<file path="src/rtl/instr_fetch_pkg.sv">
// Shared constants for the fetch stage and the decoder: PC select encodings,
// FSM state encoding and default reset/trap vectors.
package instr_fetch_pkg;

    localparam logic [1:0] PCSEL_REG    = 2'b00;
    localparam logic [1:0] PCSEL_BRANCH = 2'b01;
    localparam logic [1:0] PCSEL_JUMP   = 2'b10;
    localparam logic [1:0] PCSEL_SEQ    = 2'b11;

    localparam logic [0:0] StFetch = 1'b0;
    localparam logic [0:0] StIssue = 1'b1;

    localparam logic [31:0] DEFAULT_RESET_PC = 32'h0000_0000;
    localparam logic [31:0] TRAP_PC          = 32'h0000_0080;

endpackage

</file>
<file path="src/rtl/next_pc_calc.sv">
// Combinational next-PC selection for the fetch stage (register, branch, jump, sequential).
module next_pc_calc
    import instr_fetch_pkg::*;
(
    input  logic [31:0] pc_plus4,
    input  logic [31:0] instruction,
    input  logic [1:0]  pc_sel,
    input  logic        bce_taken,
    input  logic [31:0] rs_value,
    output logic [31:0] next_pc
);

    logic [31:0] branch_off;
    logic [7:0]  unused_bits;

    assign branch_off  = {{14{instruction[15]}}, instruction[15:0], 2'b00};
    assign unused_bits = {instruction[31:26], rs_value[1:0]};

    always_comb begin
        next_pc = pc_plus4;
        unique case (pc_sel)
            PCSEL_REG:    next_pc = {rs_value[31:2], 2'b00};
            PCSEL_BRANCH: next_pc = bce_taken ? (pc_plus4 + branch_off) : pc_plus4;
            PCSEL_JUMP:   next_pc = {pc_plus4[31:28], instruction[25:0], 2'b00};
            PCSEL_SEQ:    next_pc = pc_plus4;
            default:      next_pc = pc_plus4;
        endcase
    end

endmodule

</file>
<file path="src/rtl/instr_fetch.sv">
// Instruction fetch stage: PC register, imem req/ack fetch, valid/ready issue to decoder.
// Optional illegal-instruction trap enabled by defining IFETCH_ILLEGAL_TRAP_EN.
module instr_fetch
    import instr_fetch_pkg::*;
#(
    parameter logic [31:0] RESET_PC = DEFAULT_RESET_PC
) (
    input  logic        clk,
    input  logic        rst,
    output logic        imem_req,
    output logic [31:0] imem_addr,
    input  logic        imem_ack,
    input  logic [31:0] imem_data,
    output logic [31:0] instruction,
    output logic        instr_valid,
    input  logic        instr_ready,
    output logic [31:0] pc,
    output logic [31:0] pc_plus4,
    input  logic [1:0]  pc_sel,
    input  logic        bce_taken,
    input  logic [31:0] rs_value,
    input  logic        is_illegal,
    output logic [31:0] epc
);

    logic [0:0]  state_q, state_d;
    logic        started_q;
    logic [31:0] pc_q, pc_d;
    logic [31:0] instr_q, instr_d;
    logic [31:0] calc_pc;
    logic [31:0] target_pc;
    logic        accept;

    // started_q keeps imem_req low through reset and for the cycle it is released,
    // so a stale ack for an aborted request cannot be captured.
    assign imem_req    = (state_q == StFetch) && started_q;
    assign imem_addr   = pc_q;
    assign instr_valid = (state_q == StIssue);
    assign instruction = instr_q;
    assign pc          = pc_q;
    assign pc_plus4    = pc_q + 32'd4;
    assign accept      = instr_valid && instr_ready;

    next_pc_calc u_next_pc_calc (
        .pc_plus4    (pc_plus4),
        .instruction (instr_q),
        .pc_sel      (pc_sel),
        .bce_taken   (bce_taken),
        .rs_value    (rs_value),
        .next_pc     (calc_pc)
    );

`ifdef IFETCH_ILLEGAL_TRAP_EN
    logic [31:0] epc_q;

    assign target_pc = is_illegal ? TRAP_PC : calc_pc;
    assign epc       = epc_q;

    always_ff @(posedge clk or posedge rst) begin
        if (rst) begin
            epc_q <= 32'h0;
        end else if (accept && is_illegal) begin
            epc_q <= pc_q;
        end
    end
`else
    logic unused_illegal;

    assign unused_illegal = is_illegal;
    assign target_pc      = calc_pc;
    assign epc            = 32'h0;
`endif

    always_comb begin
        state_d = state_q;
        pc_d    = pc_q;
        instr_d = instr_q;
        unique case (state_q)
            StFetch: begin
                if (imem_req && imem_ack) begin
                    instr_d = imem_data;
                    state_d = StIssue;
                end
            end
            StIssue: begin
                if (instr_ready) begin
                    pc_d    = target_pc;
                    state_d = StFetch;
                end
            end
            default: state_d = StFetch;
        endcase
    end

    always_ff @(posedge clk or posedge rst) begin
        if (rst) begin
            state_q   <= StFetch;
            started_q <= 1'b0;
            pc_q      <= RESET_PC;
            instr_q   <= 32'h0;
        end else begin
            state_q   <= state_d;
            started_q <= 1'b1;
            pc_q      <= pc_d;
            instr_q   <= instr_d;
        end
    end

endmodule

</file>
<file path="config.mk">
export PLATFORM = asap7
export DESIGN_NAME = instr_fetch
export DESIGN_NICKNAME = d
export VERILOG_FILES = /design/src/rtl/instr_fetch_pkg.sv /design/src/rtl/next_pc_calc.sv /design/src/rtl/instr_fetch.sv
export SDC_FILE = /design/constraint.sdc
export NUM_CORES = 1
export LEC_CHECK = 0
export BUFFER_PORTS_ARGS = -buffer_cell BUFx2_ASAP7_75t_R
export CAP_MARGIN = 40
export CORE_MARGIN = 3
export CORE_UTILIZATION = 40
export CORNER = TC
export DETAILED_ROUTE_END_ITERATION = 7
export PLACE_DENSITY = 0.64
export SLEW_MARGIN = 20
export SYNTH_ARGS = -nofsm -noshare
export SYNTH_HDL_FRONTEND = slang
export SYNTH_SLANG_ARGS = --single-unit
</file>
<file path="constraint.sdc">
# times in ps, capacitances in fF
create_clock -name clk -period 930 [get_ports clk]
set_input_delay 186 -clock clk [delete_from_list [all_inputs] [get_ports clk]]
set_output_delay 186 -clock clk [all_outputs]
set_load 1 [all_outputs]
</file>
==> results of run 1 <==
[cells in the final DEF, fill, tap and decap left out, types with 3 or more instances in the layout]
| master | instances |
|---|---|
| AND4x1 | 22 |
| BUFx3 | 9 |
| AO211x2 | 3 |
| INVx5 | 3 |
| AO22x1 | 5 |
| AO21x1 | 97 |
| AOI211x1 | 7 |
| OA21x2 | 79 |
| XOR2x2 | 7 |
| INVx2 | 4 |
| AO221x1 | 27 |
| NAND3x1 | 5 |
| XNOR2x2 | 44 |
| OA211x2 | 25 |
| OR3x1 | 37 |
| INVx1 | 93 |
| OA22x2 | 9 |
| AND2x2 | 28 |
| MAJx2 | 6 |
| AND3x1 | 43 |
| TIEHIx1 | 65 |
| OAI21x1 | 21 |
| AND5x1 | 4 |
| NAND2x1 | 36 |
| AOI22x1 | 6 |
| OAI22x1 | 3 |
| NOR2x1 | 42 |
| AOI21x1 | 18 |
| AO31x2 | 3 |
| OR5x1 | 8 |
| OA31x2 | 8 |
| TIELOx1 | 38 |
| DFFASRHQNx1 | 64 |
| OR2x2 | 16 |
| BUFx4 | 9 |
| AO32x1 | 5 |
| NOR3x1 | 12 |
| BUFx2 | 192 |
| OR4x1 | 13 |
[area by class of cell]
class / instances / area, um2 / area share
clock buffer: 9 / 0.919 / 0.00730
tap: 120 / 3.50 / 0.0278
timing repair buffer: 203 / 15.4 / 0.123
multi-input combinational: 648 / 72.1 / 0.573
tie: 103 / 4.51 / 0.0358
sequential: 64 / 24.3 / 0.193
inverter: 98 / 4.39 / 0.0349
clock inverter: 7 / 0.685 / 0.00545
[worst max-delay path: cells and delay by family (launching register included)]
| kind | cells | cell delay [ps] |
|---|---|---|
| buf+inv | 2 | 52 |
| flops | 1 | 96 |
| compound gates | 1 | 35 |
| simple gates | 4 | 266 |
[metal layers]
metal	global-route usage	part of all wire	vias to the layer above
M5	0.0426	0.084	2
M3	0.157	0.45	668
M1	-	-	3535
M2	0.166	0.32	5296
M7	0	0	-
M4	0.0446	0.14	170
M6	0	0	0
[per-stage QoR]
stage | util | hold slack [ps]
floorplan | - | 54.9
global placement | 0.460 | 56.3
detailed placement | 0.462 | 57.1
CTS | 0.468 | 56.2
global route | 0.468 | 57.1
finish | 0.468 | 55.8
[cells by family (layout without fill, tap and decap cells)]
kind of cell	count (synthesis)	in the layout	share of synthesized area
AOI/OAI and AO/OA	320	320	0.334
and+or+nand+nor	269	269	0.233
buffers and inverters	230	317	0.129
DFF	64	64	0.219
xor gates and xnor gates	51	51	0.0739
adders and majority gates	8	8	0.0108
other	2	103	0.000790
[power breakdown]
part	leakage [nW]	internal, mW	switching, mW
sequential	11.9	0.109	0.0396
combinational	73.2	0.249	0.256
clock	1.92	0.0219	0.0399
total	87.0	0.380	0.335
[flip-flops by register name, summed over array words and instances (netlist names)]
| signal | flops |
|---|---|
| imem_addr | 30 |
| instr_valid | 1 |
| started_q | 1 |
| instruction | 32 |
[final timing paths]
kind | startpoint | end | slack, ps
max | imem_addr[2] | pc_plus4[25] | 219
min | instr_valid | instr_valid | 56
max reg2reg | imem_addr[2] | imem_addr[31] | 264
min reg2reg | instr_valid | instr_valid | 56
max in group asynchronous | rst | instruction[14] | 734
min in group asynchronous | rst | instruction[28] | 131
==> run summary, run 1 <==
Largest net degree at the start of global routing = 51
Setup WS post-layout = 219 ps
Area delta synth->final = 13.6%
Synth top area cells = DFFASRHQNx1, BUFx2, AO21x1
Placed Instances = 1236
Post-synth ARST share = 1.00
CP Capture Type = output pin
Mean area per synthesized cell = 0.117 um2
DP Area = 124 um2
Global route total overflow = 0
Post-synth top area cell = DFFASRHQNx1
Peak Freq = 1.41 GHz
Hold Path Depth = 1
Crit Path Class = flop to output pin
Startpoint Class = flop
CP cell instances = OR5x1, OR4x1, NOR3x1, AO21x1, NAND2x1, INVx1, BUFx2
Total power = 0.715 mW
Slew margin rel. = 0.448
Via count of the first global-routing pass = 8593
Crit path time final = 711 ps
Die width = 22.6 um
WL M4 = 528 um
Pre-CTS setup slack = 276 ps
Final HPWL DP = 2920 um
Setup Skew = 5.31 ps
Synthesis-stage register bit count = 64
Crit path DAT = 525 ps
I/O pin count = 234
Worst VDD drop = 1430 uV
Seq/Total Area, Yosys = 0.219
Max Root-Sink Buffers = 2
Crit Path Max Fanout = 16
Starting density of the core = 0.412
Status = finished, final reports clean
Main synth FF type = DFFASRHQNx1
Fin cells = 1252
First-pass GRT wire length = 5310 um
GRT Overall Usage = 0.0833
First-pass DRT Iterations = 4
Post-route DRC = 0
Unrepaired setup endpoints after global routing = no
PD cells = 5690 nW/um2
Post-cts sizing count = 0
Clock Sinks = 64
Yosys synthesis warning count = 1
Routed Antenna Nets = 0
H-tree levels = 3
Antenna cells = 0
Final Net Count = 1201
Crit-path slowest cell = OR4x1
Clk slew on worst S/H paths = 29 ps
Row cnt = 60
Final instance area = 126 um2
CTS Hold Bufs = 0
Final period utilization = 0.764
Slowest stage delay, CP = 101 ps
Core Region = 269 um2
Synth top area share = 0.219
Synth cell types = 47
R2R depth = 11
Setup bufs post-CTS = 0
Routed vias = 9671
Final setup TNS = 0 ps
Worst hold path type = flop to flop
Final setup vio count = 0
WL final = 3690 um
1st-iter DRT viols = 245
DR WL/cell = 2.95 um
Area of the die = 513 um2
Final hold vios = 0
M2 WL = 1200 um
M3 wire length = 1660 um
Vias/cell = 7.72
GP Congestion = 0.564
Mapped Area = 111 um2
Number of CTS-inserted buffers = 9
CTS tree = built
Req. time, crit path = 744 ps
Number of port buffers = 192
Most common cell in the netlist = BUFx2
FILL cells = 1523
Max Cap Violations = 0
Skew-Pair Late Insertion Delay = 67 ps
Clk root buf = BUFx4
P_leak = 87.0 nW
Post-synthesis cell count = 944
Worst-margin pin slew = 177 ps
Slew Limit Fails = 0
Share of layout cells above drive strength 1 = 0.405
Post-synth top cells = BUFx2, AO21x1, INVx1
Die H = 22.6 um
Note: power is estimated with default switching activity, not from simulation.
==> run 2: changes to the inputs <==
Clock period 930 ps to 670 ps, I/O delays scaled along.
==> run 2 against run 1 <==
Sequential share of layout area is essentially flat. Combinational power grew 40%. Clock power grew 36%. Clock-buffer cell count is the same. Die area is the same. Cell count grew 0.32%. Utilization is essentially flat. Largest cell class unchanged. Largest power group unchanged.
==> run summary, run 2 (synthesis gave the netlist of run 1 again) <==
Most frequent cells in the layout = BUFx2, AO21x1, INVx1
Slew margin rel. = 0.331
Final instance area = 126 um2
Sw frac = 0.466
CP cell instances = OR5x1, BUFx3, OR3x1, NOR2x1, AO21x1, INVx2, OR5x1, AO21x1, OA33x2, OA21x2, OA21x2, OR5x1, OA211x2
Share of layout cells above drive strength 1 = 0.407
PD cells = 7880 nW/um2
Slowest stage delay, CP = 95 ps
Crit-path slowest cell = DFFASRHQNx1
Hold Path Depth = 1
1st-iter DRT viols = 242
Post-cts sizing count = 0
HP Start = instr_valid
Cell mode on critical path = OR5x1
Area of the die = 513 um2
Total power = 0.992 mW
Final Net Count = 1205
GRT Overall Usage = 0.0823
Via count of the first global-routing pass = 8573
Crit. Startpoint = imem_addr[2]
CTS tree = built
Number of port buffers = 192
Gate power share = 0.714
Largest register FFs = 32
Fin cells = 1256
CP delay by family, top = simple AND/OR/NAND/NOR gates
Worst hold path type = flop to flop
Area delta synth->final = 13.6%
Final setup TNS = 0 ps
Crit Path Max Fanout = 10
Crit Path Class = flop to flop
Skew-Pair Late Insertion Delay = 68 ps
R2R depth = 13
Die width = 22.6 um
I/O pin count = 234
Clk root buf = BUFx4
Switch Pwr = 0.462 mW
Routed vias = 9692
Post-route DRC = 0
Clock Sinks = 64
FILL cells = 1540
Seq pwr share = 0.201
Setup bufs post-CTS = 0
First-pass GRT wire length = 5230 um
GP Congestion = 0.566
P_leak = 86.8 nW
WHS Endpoint = instr_valid
Placed Instances = 1240
Routed Antenna Nets = 0
Largest net degree at the start of global routing = 44
Setup Skew = 6.02 ps
Startpoint Class = flop
Slew Limit Fails = 0
Row cnt = 60
Clk slew on worst S/H paths = 29 ps
Final hold vios = 0
Antenna cells = 0
Final period utilization = 0.936
H-tree levels = 3
Worst-margin pin slew = 214 ps
Reg2reg start = imem_addr[2]
Final setup vio count = 0
Clock power share = 0.085
Worst VDD drop = 1930 uV
Reg2Reg Setup Slack = 43 ps
Final HPWL DP = 2920 um
Pint = 0.529 mW
First-pass DRT Iterations = 5
Vias/cell = 7.72
Starting density of the core = 0.412
Core Region = 269 um2
CTS Hold Bufs = 0
Status = finished, final reports clean
Global route total overflow = 0
WL final = 3640 um
Crit path time final = 627 ps
Die H = 22.6 um
Crit path DAT = 689 ps
CP Capture Type = flop
Peak Freq = 1.59 GHz
Max Root-Sink Buffers = 2
Max Cap Violations = 0
Number of CTS-inserted buffers = 9
Req. time, crit path = 732 ps
DR WL/cell = 2.90 um
Unrepaired setup endpoints after global routing = no
Most common cell after layout, fill and taps aside = BUFx2
DP Area = 124 um2
CP Buf/Inv Count = 2
Reg2Reg Capture Point = imem_addr[31]
## run 2: how the worst max path moves through the flow
stage | slack [ps] | cells after the start | end
6_report | 43 | 13 | imem_addr[31]
5_1_grt | 28 | 13 | imem_addr[31]
4_1_cts | 49 | 8 | pc_plus4[30]
3_5_place_dp | 54 | 13 | imem_addr[31]
3_3_place_gp | 57 | 13 | imem_addr[31]
2_1_floorplan | 117 | 15 | imem_addr[31]
## run 2: routing by layer
layer / up-vias / global-route usage / routed length [um]
M5: 0 / 0.0370 / 281
M3: 670 / 0.158 / 1650
M2: 5309 / 0.164 / 1210
M1: 3543 / - / -
M4: 170 / 0.0452 / 501
M6: 0 / 0 / 0
M7: - / 0 / 0
## run 2: metrics by stage
stage | hold WS [ps] | util | setup slack (ps)
detailed placement | 57.4 | 0.462 | 54.1
global placement | 56.3 | 0.462 | 56.9
finish | 55.9 | 0.469 | 42.6
global route | 57.6 | 0.469 | 28.3
floorplan | 54.9 | - | 117
CTS | 56.4 | 0.469 | 49.0
## run 2: area by class of cell
cell class	instances	area, um2	area share
Clock inverter	7	0.875	0.00695
Multi-Input combinational cell	648	72.1	0.573
Tap cell	120	3.50	0.0278
Tie cell	103	4.51	0.0358
Clock buffer	9	0.919	0.00730
Timing Repair Buffer	207	15.3	0.122
Sequential cell	64	24.3	0.193
Inverter	98	4.39	0.0349
## run 2: power groups by stage
stage	clock network, mW	registers [mW]	logic [mW]
3_3_place_gp	0	0.202	0.709
4_1_cts	0.0854	0.200	0.714
2_1_floorplan	0	0.182	0.597
6_report	0.0841	0.200	0.708
5_1_grt	0.0886	0.204	0.746
3_5_place_dp	0	0.203	0.711
==> run 3: changes to the inputs <==
Settings changed: CORE_UTILIZATION 40 to 34, PLACE_DENSITY 0.64 to 0.57.
==> run 3 against run 2 <==
Sequential power is essentially flat. First-iteration DRC count grew 5.8%. Cell area rose by 0.21%. Total power up 0.91%. Die area grew 13%. Routed wire length up 4.8%. Clock-buffer cell count is 2 higher. Sequential share of layout area about the same. Clock skew decreased by 0.68 ps. Register-to-register slack barely moved.
==> run summary, run 3 (synthesis gave the netlist of run 1 again) <==
Status = finished, final reports clean
M3 wire length = 1730 um
Layer with the highest usage = M2
Unrepaired setup endpoints after global routing = no
CP cell instances = OR5x1, BUFx3, OR3x1, NOR2x1, AO21x1, INVx2, OR5x1, AO21x1, OA33x2, OA21x2, OA21x2, OR5x1, OA211x2
Setup bufs post-CTS = 0
Pre-CTS setup slack = 52.7 ps
Most common cell after layout, fill and taps aside = BUFx2
M2 WL = 1370 um
Startpoint Class = flop
I/O pin count = 234
Skew-Pair Late Insertion Delay = 67 ps
Largest net degree at the start of global routing = 41
Final hold vios = 0
Placed Instances = 1250
Clock Sinks = 64
CP delay by family, top = simple AND/OR/NAND/NOR gates
Setup Skew = 5.33 ps
Die width = 24.0 um
Worst path depth = 13
Crit path time final = 627 ps
First-pass GRT wire length = 5450 um
Total power = 1.00 mW
Slew margin rel. = 0.314
Core Region = 316 um2
Setup WS post-layout = 42.6 ps
Area delta synth->final = 13.9%
Area of the die = 578 um2
Number of CTS-inserted buffers = 9
GRT Overall Usage = 0.0761
Vias/cell = 7.56
GP Congestion = 0.569
Antenna cells = 0
1st-iter DRT viols = 256
M2 Usage GRT = 0.158
Worst-margin pin slew = 220 ps
Peak Freq = 1.59 GHz
Clk slew on worst S/H paths = 26 ps
Cell mode on critical path = OR5x1
Final setup vio count = 0
R2R depth = 13
CP Capture Type = flop
Final period utilization = 0.936
Max Cap Violations = 0
Reg2Reg Setup Slack = 43 ps
WHS = 55.9 ps
Share of layout cells above drive strength 1 = 0.407
Via count of the first global-routing pass = 8558
Fin cells = 1266
GRT M3 Usage = 0.145
Global route total overflow = 0
Die H = 24.0 um
WHS Endpoint = instr_valid
H-tree levels = 3
Hold Path Depth = 1
HP Start = instr_valid
WL final = 3820 um
Row cnt = 65
Req. time, crit path = 733 ps
DR WL/cell = 3.02 um
Final Net Count = 1205
First-pass DRT Iterations = 6
Routed vias = 9570
Crit-path slowest cell = DFFASRHQNx1
P_leak = 87.1 nW
Post-cts sizing count = 0
Max Root-Sink Buffers = 2
Post-route DRC = 0
Number of port buffers = 192
CTS Hold Bufs = 0
PD cells = 7940 nW/um2
Slew Limit Fails = 0
Crit path DAT = 690 ps
Starting density of the core = 0.351
CP Buf/Inv Count = 2
Final HPWL DP = 3030 um
Reg2reg start = imem_addr[2]
Crit Path Class = flop to flop
Reg2Reg Capture Point = imem_addr[31]
M4 Track Usage GR = 0.0383
Final setup TNS = 0 ps
CTS tree = built
Worst VDD drop = 1630 uV
Slowest stage delay, CP = 94 ps
Routed Antenna Nets = 0
Crit Path Max Fanout = 10
Clk root buf = BUFx4
Most frequent cells in the layout = BUFx2, AO21x1, INVx1
WL M4 = 466 um
Worst hold path type = flop to flop
Crit. Startpoint = imem_addr[2]
Largest register FFs = 32
FILL cells = 1764
run 3: cell count changes in the layout (fill, tap and decap cells not counted), sizes merged:
cell,previous run,this run
BUF,216,218
CKINVDC,1,0
INV,104,103
run 3: worst max-delay path by stage:
| stage | slack [ps] | to |
|---|---|---|
| after floorplan | 117 | imem_addr[31] |
| after global placement | 55 | imem_addr[31] |
| after detailed placement | 53 | imem_addr[31] |
| after CTS | 44 | pc_plus4[30] |
| after global routing | 24 | imem_addr[31] |
| final | 43 | imem_addr[31] |
run 3: final cells by class:
class                      count  area, um2  share of cell area
multi-input combinational    648       72.1               0.572
tie                          103       4.51              0.0357
tap                          130       3.79              0.0301
clock buffer                  11       1.30              0.0103
inverter                      98       4.39              0.0348
timing repair buffer         207       15.3               0.121
clock inverter                 5      0.467             0.00370
sequential                    64       24.3               0.192
run 3: worst register-to-register path: cells and delay by family (launching register included):
kind | cells | stage delay [ps]
flops | 1 | 94
compound gates | 6 | 221
buf+inv | 2 | 62
simple gates | 5 | 246
run 3: layer usage:
metal | share of wire | vias to the layer above
M7 | 0 | -
M4 | 0.12 | 172
M6 | 0 | 0
M5 | 0.065 | 0
M1 | - | 3543
M2 | 0.36 | 5231
M3 | 0.45 | 624
run 3: report_power, final:
part	switching (mW)	total (mW)	internal, mW
sequential	0.0482	0.199	0.151
clock	0.0510	0.0904	0.0393
combinational	0.363	0.711	0.348
total	0.462	1.00	0.539
run 3: per-stage QoR:
| stage | util | area [um2] |
|---|---|---|
| 6_report | 0.400 | 126 |
| 5_1_grt | 0.400 | 126 |
| 3_3_place_gp | 0.394 | 124 |
| 4_1_cts | 0.400 | 126 |
| 3_5_place_dp | 0.394 | 124 |
| 2_1_floorplan | - | 115 |
